`src/rtl/uart_autobaud_pkg.sv`:
```
`default_nettype none
// ============================================================================
// Module      : uart_autobaud_pkg
// Description : Shared types and constants for the UART auto-baud detector.
//               It holds the FSM state encoding, the error codes, the output
//               widths and a small absolute-difference helper.
// Revision    : 1.0 - initial release
// ============================================================================
package uart_autobaud_pkg;

  localparam int          BAUD_VAL_W   = 13;
  localparam int          FRAC_W       = 3;
  // Largest integer divisor the baud generator can take. baud_val = I - 1.
  localparam int unsigned BAUD_INT_MAX = 32'd8192;

  typedef enum logic [1:0] {
    ST_IDLE    = 2'd0,
    ST_ARMED   = 2'd1,
    ST_MEASURE = 2'd2
  } state_t;

  typedef logic [1:0] err_code_t;

  localparam err_code_t ERR_NONE     = 2'd0;
  localparam err_code_t ERR_RANGE    = 2'd1;
  localparam err_code_t ERR_MISMATCH = 2'd2;
  localparam err_code_t ERR_TIMEOUT  = 2'd3;

  // Unsigned |a - b| on 32-bit operands. The counters are zero-extended into
  // it, so it works for any counter width up to 32.
  function automatic logic [31:0] abs_diff(input logic [31:0] a,
                                           input logic [31:0] b);
    return (a > b) ? (a - b) : (b - a);
  endfunction

endpackage
`default_nettype wire

```
`src/rtl/uart_rx_edge_sync.sv`:
```
`default_nettype none
// ============================================================================
// Module      : uart_rx_edge_sync
// Description : Brings the asynchronous serial line into the clk domain with a
//               two-flop synchronizer. A third flop holds the previous
//               synchronized level, and a falling edge is flagged
//               combinationally.
// Ports       : clk      - system clock
//               reset_n  - asynchronous active-low reset
//               rx_i     - raw serial line, idle high
//               fall_o   - high for one cycle per synchronized falling edge
// Revision    : 1.0 - initial release
// ============================================================================
module uart_rx_edge_sync
  import uart_autobaud_pkg::*;
(
  input  logic clk,
  input  logic reset_n,
  input  logic rx_i,
  output logic fall_o
);

  logic sync1_q;
  logic sync2_q;
  logic prev_q;

  // All three flops reset to 1 so that leaving reset on an idle line cannot
  // produce a spurious falling edge.
  always_ff @(posedge clk or negedge reset_n) begin
    if (!reset_n) begin
      sync1_q <= 1'b1;
      sync2_q <= 1'b1;
      prev_q  <= 1'b1;
    end else begin
      sync1_q <= rx_i;
      sync2_q <= sync1_q;
      prev_q  <= sync2_q;
    end
  end

  assign fall_o = prev_q & ~sync2_q;

endmodule
`default_nettype wire

```
`src/rtl/uart_autobaud_detect.sv`:
```
`default_nettype none
// ============================================================================
// Module      : uart_autobaud_detect
// Description : Measures a 0x55 (8N1) sync character on the serial line and
//               derives the 13-bit baud value and 3-bit fraction for the
//               16x baud tick generator. The falling edges of 0x55 lie two
//               bit times apart, so five falls span exactly 8 bit times.
// Ports       : clk         - system clock
//               reset_n     - asynchronous active-low reset
//               rx          - raw serial line, idle high
//               arm         - pulse; starts a detection when idle
//               abort       - forces IDLE, takes priority over arm
//               baud_val_o  - detected baud value (I - 1)
//               baud_frac_o - detected fraction in eighths
//               valid       - one-cycle pulse when a new result loads
//               locked      - result held valid
//               busy        - high while ARMED or MEASURE
//               err         - one-cycle error pulse
//               err_code    - 0 none, 1 range, 2 mismatch, 3 timeout
// Revision    : 1.0 - initial release
// ============================================================================
module uart_autobaud_detect
  import uart_autobaud_pkg::*;
#(
  parameter int CNT_WIDTH = 21,
  parameter int TOL_SHIFT = 3
) (
  input  logic                  clk,
  input  logic                  reset_n,
  input  logic                  rx,
  input  logic                  arm,
  input  logic                  abort,
  output logic [BAUD_VAL_W-1:0] baud_val_o,
  output logic [FRAC_W-1:0]     baud_frac_o,
  output logic                  valid,
  output logic                  locked,
  output logic                  busy,
  output logic                  err,
  output logic [1:0]            err_code
);

  localparam int                   QW      = CNT_WIDTH - 3;
  localparam int                   SW      = CNT_WIDTH + 1;
  localparam logic [CNT_WIDTH-1:0] CNT_ONE = CNT_WIDTH'(1);
  localparam logic [CNT_WIDTH-1:0] CNT_MAX = {CNT_WIDTH{1'b1}};

  // --------------------------------------------------------------------------
  // Registers
  // --------------------------------------------------------------------------
  state_t                 state_q;
  logic [CNT_WIDTH-1:0]   tot_q;       // cycles since the start-bit fall
  logic [CNT_WIDTH-1:0]   pair_q;      // cycles since the most recent fall
  logic [CNT_WIDTH-1:0]   p0_q;        // first 2-bit interval, the reference
  logic [1:0]             edge_idx_q;  // falls seen inside MEASURE
  logic [BAUD_VAL_W-1:0]  baud_val_q;
  logic [FRAC_W-1:0]      baud_frac_q;
  logic                   valid_q;
  logic                   locked_q;
  logic                   err_q;
  err_code_t              err_code_q;

  // --------------------------------------------------------------------------
  // Combinational helpers
  // --------------------------------------------------------------------------
  logic                   w_fall;
  logic [CNT_WIDTH-1:0]   tot_d;
  logic [CNT_WIDTH-1:0]   pair_d;
  logic [QW-1:0]          w_q;         // N / 16, rounded to nearest
  logic [31:0]            w_int;       // integer part of the divisor
  logic                   w_range_bad;
  logic [31:0]            w_dev;
  logic [31:0]            w_tol;
  logic                   w_mismatch;

  uart_rx_edge_sync u_edge_sync (
    .clk     (clk),
    .reset_n (reset_n),
    .rx_i    (rx),
    .fall_o  (w_fall)
  );

  assign tot_d  = tot_q + CNT_ONE;
  assign pair_d = pair_q + CNT_ONE;

  // N is 8 bit times; the 16x tick period in eighths of a clock is
  // 8 * N / 128 = N / 16. Adding 8 before the shift rounds to nearest, and the
  // extra sum bit keeps the addition from wrapping near the top of the range.
  assign w_q         = QW'(({1'b0, tot_q} + SW'(8)) >> 4);
  assign w_int       = 32'(w_q >> 3);
  assign w_range_bad = (w_int == 32'd0) || (w_int > BAUD_INT_MAX);

  // Every later 2-bit interval must stay within P0 >> TOL_SHIFT of P0.
  assign w_dev      = abs_diff(32'(pair_q), 32'(p0_q));
  assign w_tol      = 32'(p0_q >> TOL_SHIFT);
  assign w_mismatch = (w_dev > w_tol);

  // --------------------------------------------------------------------------
  // Control FSM with registered outputs
  // --------------------------------------------------------------------------
  always_ff @(posedge clk or negedge reset_n) begin
    if (!reset_n) begin
      state_q     <= ST_IDLE;
      tot_q       <= '0;
      pair_q      <= '0;
      p0_q        <= '0;
      edge_idx_q  <= 2'd0;
      baud_val_q  <= '0;
      baud_frac_q <= '0;
      valid_q     <= 1'b0;
      locked_q    <= 1'b0;
      err_q       <= 1'b0;
      err_code_q  <= ERR_NONE;
    end else begin
      valid_q <= 1'b0;
      err_q   <= 1'b0;

      if (abort) begin
        // Abort beats everything, including a fall in the same cycle. It does
        // not raise err and keeps the last err_code for software to read.
        state_q  <= ST_IDLE;
        locked_q <= 1'b0;
      end else begin
        case (state_q)
          ST_IDLE: begin
            if (arm) begin
              state_q    <= ST_ARMED;
              locked_q   <= 1'b0;
              err_code_q <= ERR_NONE;
            end
          end

          ST_ARMED: begin
            if (w_fall) begin
              state_q    <= ST_MEASURE;
              tot_q      <= CNT_ONE;
              pair_q     <= CNT_ONE;
              edge_idx_q <= 2'd0;
            end
          end

          ST_MEASURE: begin
            if (tot_q == CNT_MAX) begin
              // Counter is saturated: hold it and give up.
              err_q      <= 1'b1;
              err_code_q <= ERR_TIMEOUT;
              locked_q   <= 1'b0;
              state_q    <= ST_IDLE;
            end else begin
              tot_q <= tot_d;
              if (w_fall) begin
                pair_q     <= CNT_ONE;
                edge_idx_q <= edge_idx_q + 2'd1;
                if (edge_idx_q == 2'd0) begin
                  p0_q <= pair_q;
                end else if (w_mismatch) begin
                  // Checked before range, so a bad 4th interval reports
                  // as a mismatch even if N is also out of range.
                  err_q      <= 1'b1;
                  err_code_q <= ERR_MISMATCH;
                  locked_q   <= 1'b0;
                  state_q    <= ST_IDLE;
                end else if (edge_idx_q == 2'd3) begin
                  state_q <= ST_IDLE;
                  if (w_range_bad) begin
                    err_q      <= 1'b1;
                    err_code_q <= ERR_RANGE;
                    locked_q   <= 1'b0;
                  end else begin
                    baud_val_q  <= BAUD_VAL_W'(w_int - 32'd1);
                    baud_frac_q <= w_q[FRAC_W-1:0];
                    locked_q    <= 1'b1;
                    valid_q     <= 1'b1;
                  end
                end
              end else begin
                pair_q <= pair_d;
              end
            end
          end

          default: state_q <= ST_IDLE;
        endcase
      end
    end
  end

  // --------------------------------------------------------------------------
  // Outputs
  // --------------------------------------------------------------------------
  assign baud_val_o  = baud_val_q;
  assign baud_frac_o = baud_frac_q;
  assign valid       = valid_q;
  assign locked      = locked_q;
  assign busy        = (state_q != ST_IDLE);
  assign err         = err_q;
  assign err_code    = err_code_q;

endmodule
`default_nettype wire

```
`config.mk`:
```
export PLATFORM = ihp-sg13g2
export DESIGN_NAME = uart_autobaud_detect
export DESIGN_NICKNAME = d
export VERILOG_FILES = /design/src/rtl/uart_autobaud_pkg.sv /design/src/rtl/uart_rx_edge_sync.sv /design/src/rtl/uart_autobaud_detect.sv
export SDC_FILE = /design/constraint.sdc
export NUM_CORES = 1
export LEC_CHECK = 0
export BUFFER_PORTS_ARGS = -buffer_cell sg13g2_buf_2
export CAP_MARGIN = 20
export CORE_ASPECT_RATIO = 1.2
export CORE_MARGIN = 24
export CORE_UTILIZATION = 50
export CTS_CLUSTER_DIAMETER = 60
export CTS_CLUSTER_SIZE = 4
export DETAILED_ROUTE_END_ITERATION = 6
export PLACE_DENSITY = 0.75
export SLEW_MARGIN = 25
export SYNTH_ARGS = -nofsm -noshare
export SYNTH_HDL_FRONTEND = slang
export SYNTH_SLANG_ARGS = --single-unit
```
`constraint.sdc`:
```
create_clock -name clk -period 3.05 [get_ports clk]
set_input_delay 0.305 -clock clk [delete_from_list [all_inputs] [get_ports clk]]
set_output_delay 0.305 -clock clk [all_outputs]
set_load 0.005 [all_outputs]
```
`ihp-sg13g2_excerpts/config.mk`:
```
# From ihp-sg13g2/config.mk (excerpt)
# A value set with ?= is a default, which the design's own settings replace.
export DONT_USE_CELLS += \
sg13g2_lgcp_1 \
sg13g2_sighold \
sg13g2_slgcp_1 \
sg13g2_dfrbp_2
export IO_PLACER_V ?= Metal2
export IO_PLACER_H ?= Metal3
export CORE_MARGIN ?= 17.5
export PLACE_DENSITY ?= 0.65
export MIN_ROUTING_LAYER    ?= Metal2
export MAX_ROUTING_LAYER    ?= Metal5
```
`ihp-sg13g2_excerpts/tech.lef`:
```
# From ihp-sg13g2/lef/sg13g2_tech.lef (excerpt)
LAYER Metal2
  TYPE ROUTING ;
  DIRECTION VERTICAL ;
  PITCH 0.48 ;
  WIDTH 0.20 ;
END Metal2
LAYER Metal3
  TYPE ROUTING ;
  DIRECTION HORIZONTAL ;
  PITCH 0.42 ;
  WIDTH 0.20 ;
END Metal3
LAYER Metal4
  TYPE ROUTING ;
  DIRECTION VERTICAL ;
  PITCH 0.48 ;
  WIDTH 0.20 ;
END Metal4
LAYER Metal5
  TYPE ROUTING ;
  DIRECTION HORIZONTAL ;
  PITCH 0.42 ;
  WIDTH 0.20 ;
END Metal5
# From ihp-sg13g2/lef/sg13g2_stdcell.lef (excerpt)
SITE CoreSite
  CLASS CORE ;
  SIZE 0.48 BY 3.78 ;
END CoreSite
```
`ihp-sg13g2_excerpts/setRC.tcl`:
```
# From ihp-sg13g2/setRC.tcl (excerpt)
# kohm/um and pF/um, for estimates until the routed wires are extracted.
set_layer_rc -layer Metal2 -resistance 2.53519E-03 -capacitance 1.69121E-04
set_layer_rc -layer Metal3 -resistance 1.54329E-03 -capacitance 1.82832E-04
set_layer_rc -layer Metal4 -resistance 6.31424E-04 -capacitance 1.66454E-04
set_layer_rc -layer Metal5 -resistance 6.84051E-04 -capacitance 8.57431E-05
set_wire_rc -signal -resistance 2.07259E-03 -capacitance 1.73072E-04
set_wire_rc -clock -resistance 2.48603E-03 -capacitance 1.44812E-04
```
`ihp-sg13g2_excerpts/cells.lib`:
```
/* Excerpt of the cell library that the flow read, with its values unchanged. Cells: for some kinds
   of gate, the type with the most instances after synthesis. It also covers part of the worst setup
   path after synthesis. Some of that path's arcs have their delay table, with only the index points
   near the path's slews and loads. Of an arc's conditions, only those that set its delay on the
   path are kept. The other tables are samples, cut to their first index points. Everything else is
   left out. */
/* ihp-sg13g2/lib/sg13g2_stdcell_typ_1p20V_25C.lib */
library (sg13g2_stdcell_typ_1p20V_25C) {
  delay_model : table_lookup;
  capacitive_load_unit (1,pf);
  leakage_power_unit : "1pW";
  time_unit : "1ns";
  voltage_unit : "1V";
  nom_temperature : 25;
  nom_voltage : 1.2;
  operating_conditions (sg13g2_stdcell_typ_1p20V_25C) {
    process : 1;
    temperature : 25;
    voltage : 1.2;
  }
  power_lut_template (POWER_7x7ds1) {
    variable_1 : input_transition_time;
    variable_2 : total_output_net_capacitance;
  }
  lu_table_template (TIMING_DELAY_7x7ds1) {
    variable_1 : input_net_transition;
    variable_2 : total_output_net_capacitance;
  }
  power_lut_template (passive_POWER_7x1ds1) {
    variable_1 : input_transition_time;
  }
  cell (sg13g2_a21o_1) {
    area : 12.7008;
    pin (X) {
      direction : "output";
      function : "((A1*A2)+B1)";
      timing () {
        related_pin : "A2";
        timing_sense : positive_unate;
        timing_type : combinational;
        when : "!B1";
        cell_rise (TIMING_DELAY_7x7ds1) {
          index_1 ("0.174, 0.3294");
          index_2 ("0.001, 0.0234, 0.039");
          values ( \
            "0.142171, 0.214277, 0.258252", \
            "0.17877, 0.252846, 0.296815" \
          );
        }
      }
    }
    pin (A1) {
      direction : "input";
      capacitance : 0.00271758;
    }
    pin (A2) {
      direction : "input";
      capacitance : 0.00280734;
    }
    pin (B1) {
      direction : "input";
      capacitance : 0.00263163;
    }
  }
  cell (sg13g2_buf_8) {
    area : 23.5872;
    pin (X) {
      direction : "output";
      function : "A";
      timing () {
        related_pin : "A";
        timing_sense : positive_unate;
        timing_type : combinational;
        cell_rise (TIMING_DELAY_7x7ds1) {
          index_1 ("0.0186, 0.0966, 0.174");
          index_2 ("0.001, 0.1872");
          values ( \
            "0.0558704, 0.128711", \
            "0.0936785, 0.167695", \
            "0.118276, 0.194256" \
          );
        }
      }
    }
    pin (A) {
      direction : "input";
      capacitance : 0.00856578;
    }
  }
  cell (sg13g2_dfrbpq_1) {
    area : 48.9888;
    cell_leakage_power : 510.516;
    pin (Q) {
      direction : "output";
      function : "IQ";
    }
    pin (CLK) {
      direction : "input";
      capacitance : 0.00276968;
      internal_power () {
        rise_power (passive_POWER_7x1ds1) {
          index_1 ("0.0186, 0.0966, 0.174");
          values ( \
            "0.0110468, 0.0106605, 0.0106869" \
          );
        }
      }
    }
    pin (D) {
      direction : "input";
      capacitance : 0.00141962;
    }
    pin (RESET_B) {
      direction : "input";
      capacitance : 0.00508666;
    }
    ff (IQ,IQN) {
      clear : "RESET_B'";
      clocked_on : "CLK";
      next_state : "D";
    }
  }
  cell (sg13g2_mux2_1) {
    area : 18.144;
    pin (X) {
      direction : "output";
      function : "(!S*A0)+(S*A1)";
      timing () {
        related_pin : "S";
        timing_sense : negative_unate;
        timing_type : combinational;
        when : "(A0 * !A1)";
        cell_fall (TIMING_DELAY_7x7ds1) {
          index_1 ("0.0186, 0.0966");
          index_2 ("0.001, 0.0234");
          values ( \
            "0.138607, 0.204684", \
            "0.171992, 0.237997" \
          );
        }
      }
    }
    pin (A0) {
      direction : "input";
      capacitance : 0.00278055;
    }
    pin (A1) {
      direction : "input";
      capacitance : 0.00288461;
    }
    pin (S) {
      direction : "input";
      capacitance : 0.00505031;
    }
  }
  cell (sg13g2_nand2_1) {
    area : 7.2576;
    cell_leakage_power : 81.2456;
    pin (Y) {
      direction : "output";
      function : "!(A*B)";
    }
    pin (A) {
      direction : "input";
      capacitance : 0.00288593;
    }
    pin (B) {
      direction : "input";
      capacitance : 0.00297812;
    }
  }
  cell (sg13g2_nand4_1) {
    area : 10.8864;
    pin (Y) {
      direction : "output";
      function : "!(A*B*C*D)";
      timing () {
        related_pin : "B";
        timing_sense : negative_unate;
        timing_type : combinational;
        cell_fall (TIMING_DELAY_7x7ds1) {
          index_1 ("0.174, 0.3294, 0.6408");
          index_2 ("0.001, 0.0234, 0.039");
          values ( \
            "0.115536, 0.311595, 0.435433", \
            "0.142168, 0.366828, 0.495835", \
            "0.179651, 0.458491, 0.602686" \
          );
        }
      }
    }
    pin (A) {
      direction : "input";
      capacitance : 0.00287103;
    }
    pin (B) {
      direction : "input";
      capacitance : 0.00301034;
    }
    pin (C) {
      direction : "input";
      capacitance : 0.00302907;
    }
    pin (D) {
      direction : "input";
      capacitance : 0.00299934;
    }
  }
  cell (sg13g2_nor2_1) {
    area : 7.2576;
    cell_leakage_power : 82.9235;
    pin (Y) {
      direction : "output";
      function : "!(A+B)";
      timing () {
        related_pin : "B";
        timing_sense : negative_unate;
        timing_type : combinational;
        cell_fall (TIMING_DELAY_7x7ds1) {
          index_1 ("0.0186, 0.0966");
          index_2 ("0.001, 0.0234");
          values ( \
            "0.0219387, 0.0737406", \
            "0.0431965, 0.119781" \
          );
        }
      }
    }
    pin (A) {
      direction : "input";
      capacitance : 0.00304068;
    }
    pin (B) {
      direction : "input";
      capacitance : 0.00291906;
    }
  }
  cell (sg13g2_o21ai_1) {
    area : 9.072;
    cell_leakage_power : 126.64;
    pin (Y) {
      direction : "output";
      function : "!((A1+A2)*B1)";
    }
    pin (A1) {
      direction : "input";
      capacitance : 0.00337155;
    }
    pin (A2) {
      direction : "input";
      capacitance : 0.0033406;
    }
    pin (B1) {
      direction : "input";
      capacitance : 0.00320963;
    }
  }
  cell (sg13g2_or4_1) {
    area : 14.5152;
    pin (X) {
      direction : "output";
      function : "(A+B+C+D)";
      timing () {
        related_pin : "D";
        timing_sense : positive_unate;
        timing_type : combinational;
        cell_rise (TIMING_DELAY_7x7ds1) {
          index_1 ("0.0966, 0.174, 0.3294");
          index_2 ("0.001, 0.0234");
          values ( \
            "0.0945454, 0.161884", \
            "0.11793, 0.186683", \
            "0.150864, 0.222901" \
          );
        }
      }
    }
    pin (A) {
      direction : "input";
      capacitance : 0.00258785;
    }
    pin (B) {
      direction : "input";
      capacitance : 0.00249715;
    }
    pin (C) {
      direction : "input";
      capacitance : 0.00246439;
    }
    pin (D) {
      direction : "input";
      capacitance : 0.00238229;
    }
  }
  cell (sg13g2_xnor2_1) {
    area : 14.5152;
    cell_leakage_power : 194.767;
    pin (Y) {
      direction : "output";
      function : "!(A^B)";
      timing () {
        related_pin : "B";
        timing_sense : positive_unate;
        timing_type : combinational;
        when : "A";
        cell_rise (TIMING_DELAY_7x7ds1) {
          index_1 ("0.0186, 0.0966, 0.174");
          index_2 ("0.001, 0.0234");
          values ( \
            "0.0680719, 0.134896", \
            "0.100331, 0.168662", \
            "0.121679, 0.190904" \
          );
        }
      }
      timing () {
        related_pin : "B";
        timing_sense : non_unate;
        timing_type : combinational;
        cell_rise (TIMING_DELAY_7x7ds1) {
          index_1 ("0.0186, 0.0966, 0.174");
          index_2 ("0.001, 0.0234");
          values ( \
            "0.04714, 0.18021", \
            "0.0754391, 0.216223", \
            "0.0931871, 0.250497" \
          );
        }
      }
      internal_power () {
        related_pin : "B";
        rise_power (POWER_7x7ds1) {
          index_1 ("0.0186, 0.0966, 0.174");
          index_2 ("0.001, 0.0234, 0.039");
          values ( \
            "0.00795466, 0.0079216, 0.00774113", \
            "0.00761747, 0.00777512, 0.00773681", \
            "0.00762305, 0.00778906, 0.00773407" \
          );
        }
      }
    }
    pin (A) {
      direction : "input";
      capacitance : 0.00562179;
    }
    pin (B) {
      direction : "input";
      capacitance : 0.00508831;
    }
  }
}
```
# --- The excerpt's cells in the synthesized netlist ---
synth_cells_by_type:
  columns: ["lib_cell", "n", "total_area_um2"]
  rows:
  - ["nor2_1", 99, 718.5]
  - ["nand2_1", 95, 689.5]
  - ["dfrbpq_1", 91, 4458.0]
  - ["o21ai_1", 69, 626.0]
  - ["xnor2_1", 68, 987.0]
  - ["mux2_1", 40, 725.8]
  - ["nand4_1", 24, 261.3]
  - ["a21o_1", 21, 266.7]
  - ["buf_8", 11, 259.5]
  - ["or4_1", 4, 58.1]
  - ["other types (24)", 460, 4646.3]
  - ["total", 982, 13696.5]

# --- Cell delays on the worst setup path before layout ---
# Ideal clock, no wire load.
synth_launch:
  path_kind: "register to register"
  launch_clock_arrival_ns: 0.0000
synth_arcs:
  columns: ["lib_cell", "arc", "edge_in_out", "input_slew_ns", "fanout", "load_pF", "cell_delay_ns"]
  rows:
  - ["dfrbpq_1", "CLK -> Q", "rise -> rise", 0.0000, 1, 0.0173, 0.1948]
  - ["buf_16", "A -> X", "rise -> rise", 0.0798, 9, 0.0310, 0.0916]
  - ["xnor2_1", "B -> Y", "rise -> rise", 0.0245, 5, 0.0201, 0.1632]
  - ["nand4_1", "B -> Y", "rise -> fall", 0.1935, 2, 0.0089, 0.1892]
  - ["nor3_2", "A -> Y", "fall -> rise", 0.1503, 2, 0.0061, 0.1287]
  - ["nor2_1", "B -> Y", "rise -> fall", 0.0829, 2, 0.0054, 0.0538]
  - ["a221oi_1", "B2 -> Y", "fall -> rise", 0.0365, 3, 0.0090, 0.1854]
  - ["a21o_1", "A2 -> X", "rise -> rise", 0.1809, 1, 0.0087, 0.1686]
  - ["buf_8", "A -> X", "rise -> rise", 0.0526, 3, 0.0275, 0.0828]
  - ["buf_16", "A -> X", "rise -> rise", 0.0287, 10, 0.0462, 0.0698]
  - ["mux2_1", "S -> X", "rise -> fall", 0.0259, 1, 0.0051, 0.1537]
  - ["xnor2_1", "B -> Y", "fall -> rise", 0.0418, 2, 0.0082, 0.0988]
  - ["xnor2_1", "B -> Y", "rise -> rise", 0.1042, 1, 0.0031, 0.1089]
  - ["nand4_1", "D -> Y", "rise -> fall", 0.0699, 1, 0.0030, 0.1157]
  - ["nor4_1", "C -> Y", "fall -> rise", 0.0910, 1, 0.0025, 0.1377]
  - ["or4_1", "D -> X", "rise -> rise", 0.1102, 1, 0.0027, 0.1037]
  - ["buf_2", "A -> X", "rise -> rise", 0.0256, 4, 0.0122, 0.0766]
  - ["nand3_1", "C -> Y", "rise -> fall", 0.0370, 2, 0.0052, 0.0886]
  - ["or3_1", "A -> X", "fall -> fall", 0.0705, 1, 0.0084, 0.1758]
  - ["buf_8", "A -> X", "fall -> fall", 0.0506, 8, 0.0518, 0.0963]
  - ["buf_16", "A -> X", "fall -> fall", 0.0356, 10, 0.0478, 0.0796]
  - ["mux2_1", "S -> X", "fall -> rise", 0.0254, 1, 0.0014, 0.1197]
synth_path_end:
  arrival_ns: 2.6830
  required_ns: 2.9321
  slack_ns: 0.2491

==> results.json <==
{
  "dr_wl_metal3_mm": 11.33,
  "layout-drive-gt1-share_pct": 9.174,
  "timing.slew.headroom_pct": 84.56,
  "post-route-drc-count": 0,
  "clk_latency_ns": 0.30,
  "metal4_wirelength_mm": 2.107,
  "hold-path-cell-count": 2,
  "stdcell_area_mm2": 0.01589,
  "port_buffers": 26,
  "grt_max_degree": 17,
  "internal_power_mw": 3.306,
  "initial_core_util_pct": 51.15,
  "grt_pass1_vias": 7171,
  "drv_cap": 0,
  "io_pins": 27,
  "arrival_ns": 3.44,
  "critical_path_class": "flip-flop to flip-flop",
  "antenna_found_initial": 0,
  "drv_fanout": 1,
  "hpwl_mm": 22.23,
  "die_area_mm2": 0.04565,
  "rsz0062_at_grt": "true",
  "syn_nets": 987,
  "fin_nets": 1201,
  "place_ws_ns": -0.1741,
  "cts_tree": "done",
  "holdPathEnd": "u_edge_sync.sync1_q$_DFF_PN1_",
  "gp_congestion": 0.5173,
  "fmax_mhz": 306.4,
  "cpPeakStageDelay_ns": 0.27,
  "vdd_drop_max_mv": 4.446,
  "drv_slew": 0,
  "grt_util_all_layers_pct": 8.324,
  "postRouteWirelength_mm": 28.51,
  "skew_ns": 0.005387,
  "final_common_cell": "buf_1",
  "area_delta_synth_final_pct": 16.04,
  "power_density_mw_per_mm2": 289.0,
  "grt_pass1_wl_mm": 44.78,
  "clk_pin_slew_ns": 0.03,
  "via_per_inst": 6.352,
  "reg2reg_slack_ns": -0.21,
  "worst_slack_ns": -0.2135,
  "crit_path_top_delay_cell": "or3_2",
  "num-fill-cells": 1434,
  "ys_seq_area_share_pct": 32.55,
  "status": "complete, but fails checks",
  "mostFrequentLayoutCells": "223 x buf_1, 99 x nor2_1, 94 x nand2_1, 85 x dfrbpq_1, 69 x o21ai_1",
  "finalHoldViolations": 0,
  "first_pass_iters": 4,
  "worstPathCellList": "buf_2 > nor2b_2 > a221oi_1 > buf_2 > a21o_1 > a221oi_1 > nand4_1 > buf_2 > a21oi_2 > buf_1 > mux2_1 > a221oi_1 > buf_2 > xnor2_1 > nand2_1 > a221oi_1 > buf_2 > nand3_1 > or3_2 > buf_8 > mux2_1",
  "hp-start": "rx",
  "post_drt_wl_per_cell_um": 23.78,
  "worstMarginPinSlew_ns": 0.3872,
  "postRouteAntennaNets": 0,
  "cts_max_level": 4,
  "p_clk_share_pct": 25.5,
  "finalCritPeriodShare_pct": 107.0,
  "holdBufCountCts": 0,
  "core_mm2": 0.02678,
  "root_buffer": "buf_8",
  "cts.sinks": 91,
  "cp-start-kind": "flip-flop",
  "violations": "fanout limit, setup timing",
  "crit_top_cell": "buf_2",
  "dpl_cell_area_mm2": 0.01464,
  "r2r_start": "p0_q[2]$_DFFE_PN0P_",
  "fin_crit_ns": 3.263,
  "syn_area_mm2": 0.01370,
  "r2r_cells": 21,
  "num_antenna_cells": 0,
  "crit_required_ns": 3.23,
  "yosysUniqueCellTypes": 34,
  "hold_path_class": "input port to flip-flop",
  "tapCellCount": 0,
  "gr-total-overflow": 0,
  "switchingPower_mw": 1.286,
  "setup_viol": 23,
  "dieWidth_um": 199.1,
  "die_h_um": 229.3,
  "p_leak_nw": 775.0,
  "cts_buffers": 17,
  "cp-end-kind": "flip-flop",
  "clockBufferDepth": 2,
  "ys_ff_latch": 91,
  "finalSetupTns_ns": -4.146,
  "synth.avg_cell_area_um2": 13.95,
  "r2r_end": "baud_val_o[11]$_DFFE_PN0P_",
  "wl_metal2_mm": 15.08,
  "synthesis.instances": 982,
  "seq_power_share_pct": 38.6,
  "drt_iter0_drc": 485,
  "via_count": 7616,
  "swShare_pct": 28.01,
  "placementRows": 47,
  "path_max_fanout": 8,
  "fin_util_pct": 59.36,
  "pwr-share-comb_pct": 36.0,
  "yosys_warnings": 1
}
[power by group through the flow]
stage                     Clock (mW)  Sequential, mW  Combinational, mW
after floorplan                    0            1.75               1.12
after global placement             0            1.78               1.39
after detailed placement           0            1.78               1.41
after CTS                       1.19            1.77               1.47
after global routing            1.23            1.78               1.78
final                           1.17            1.77               1.65
[cell usage after synthesis (all sizes together)]
cell,n,area (um^2)
and2,21,190.5
o21ai,69,626.0
and4,12,174.2
a21oi,46,417.3
mux2,41,745.7
inv,35,190.5
nand2,98,722.1
nor4,16,174.2
xor2,42,609.6
nand3,38,344.7
a221oi,22,319.3
nand2b,44,399.2
a22oi,11,119.3
xnor2,68,987.0
buf,88,1029
nand4,24,261.3
and3,3,38.10
or4,4,58.06
nor2b,30,275.8
nand3b,5,63.50
dfrbpq,91,4458
nor3,38,352.0
nor2,99,718.5
a21o,21,266.7
or3,3,38.10
or2,13,117.9
[sequential cells by signal, indices dropped and copies added, names as in the netlist]
signal	count
baud_val_o	13
pair_q	21
p0_q	21
locked	1
u_edge_sync.sync2_q	1
edge_idx_q	2
baud_frac_o	3
u_edge_sync.prev_q	1
state_q	2
valid	1
err_code	2
tot_q	21
u_edge_sync.sync1_q	1
err	1
[how the worst max path moves through the flow]
stage                      startpoint  slack [ns]                          to
2_1_floorplan  pair_q[11]$_DFFE_PN0P_        0.25  baud_frac_o[2]$_DFFE_PN0P_
3_3_place_gp    pair_q[3]$_DFFE_PN0P_       -0.13   baud_val_o[9]$_DFFE_PN0P_
3_5_place_dp    pair_q[2]$_DFFE_PN0P_       -0.17  baud_val_o[11]$_DFFE_PN0P_
4_1_cts           p0_q[2]$_DFFE_PN0P_       -0.03  baud_val_o[11]$_DFFE_PN0P_
5_1_grt           p0_q[2]$_DFFE_PN0P_       -0.41  baud_frac_o[2]$_DFFE_PN0P_
6_report          p0_q[2]$_DFFE_PN0P_       -0.21  baud_val_o[11]$_DFFE_PN0P_
[per-layer routing]
metal,part of all wire (%),GRT usage [%]
Metal5,0,0
Metal4,7.4,0.2748
Metal3,40,12.09
Metal2,53,22.09
[through the flow]
| step | hold slack [ns] | total power [mW] | cells |
|---|---|---|---|
| after detailed placement | 0.1927 | 3.192 | 1151 |
| after global routing | 0.08528 | 4.784 | 1199 |
| after floorplan | 0.1836 | 2.871 | 982 |
| final | 0.1141 | 4.593 | 1199 |
| after global placement | 0.1896 | 3.166 | 1151 |
| after CTS | 0.09190 | 4.421 | 1188 |
[critical path, delay by kind of cell (launching register included)]
kind | cells | cell delay, ns
AND/OR/NAND/NOR | 5 | 0.80
XOR/XNOR | 1 | 0.10
flip-flops | 1 | 0.18
multiplexers | 2 | 0.31
AO/OA/AOI/OAI | 6 | 0.93
buffers and inverters | 7 | 0.82
[area by class of cell]
class / count / area [um^2] / area share (%)
flip-flops and latches: 91 / 4469 / 28.12
multi-input cells: 768 / 8148 / 51.27
repair buffers: 283 / 2308 / 14.52
inverters: 35 / 192.3 / 1.210
clock buffers: 17 / 749.3 / 4.715
clock inverters: 5 / 27.22 / 0.1712
[what timing repair did]
action | 4_1_cts | 5_1_grt
setup buffers | 15 | 20
setup endpoints to repair | 22 | 23
pin swaps | 23 | 29
gates resized for setup | 15 | 34
[logic make-up (layout without fill, tap and decap cells)]
group,after synthesis,in the layout,synth area share (%)
buffers and inverters,123,340,8.902
muxes,41,41,5.445
and+or+nand+nor,448,448,28.68
AOI/OAI and AO/OA,169,169,12.77
xor gates and xnor gates,110,110,11.66
DFF,91,91,32.55
(Power assumes the default switching activity.)
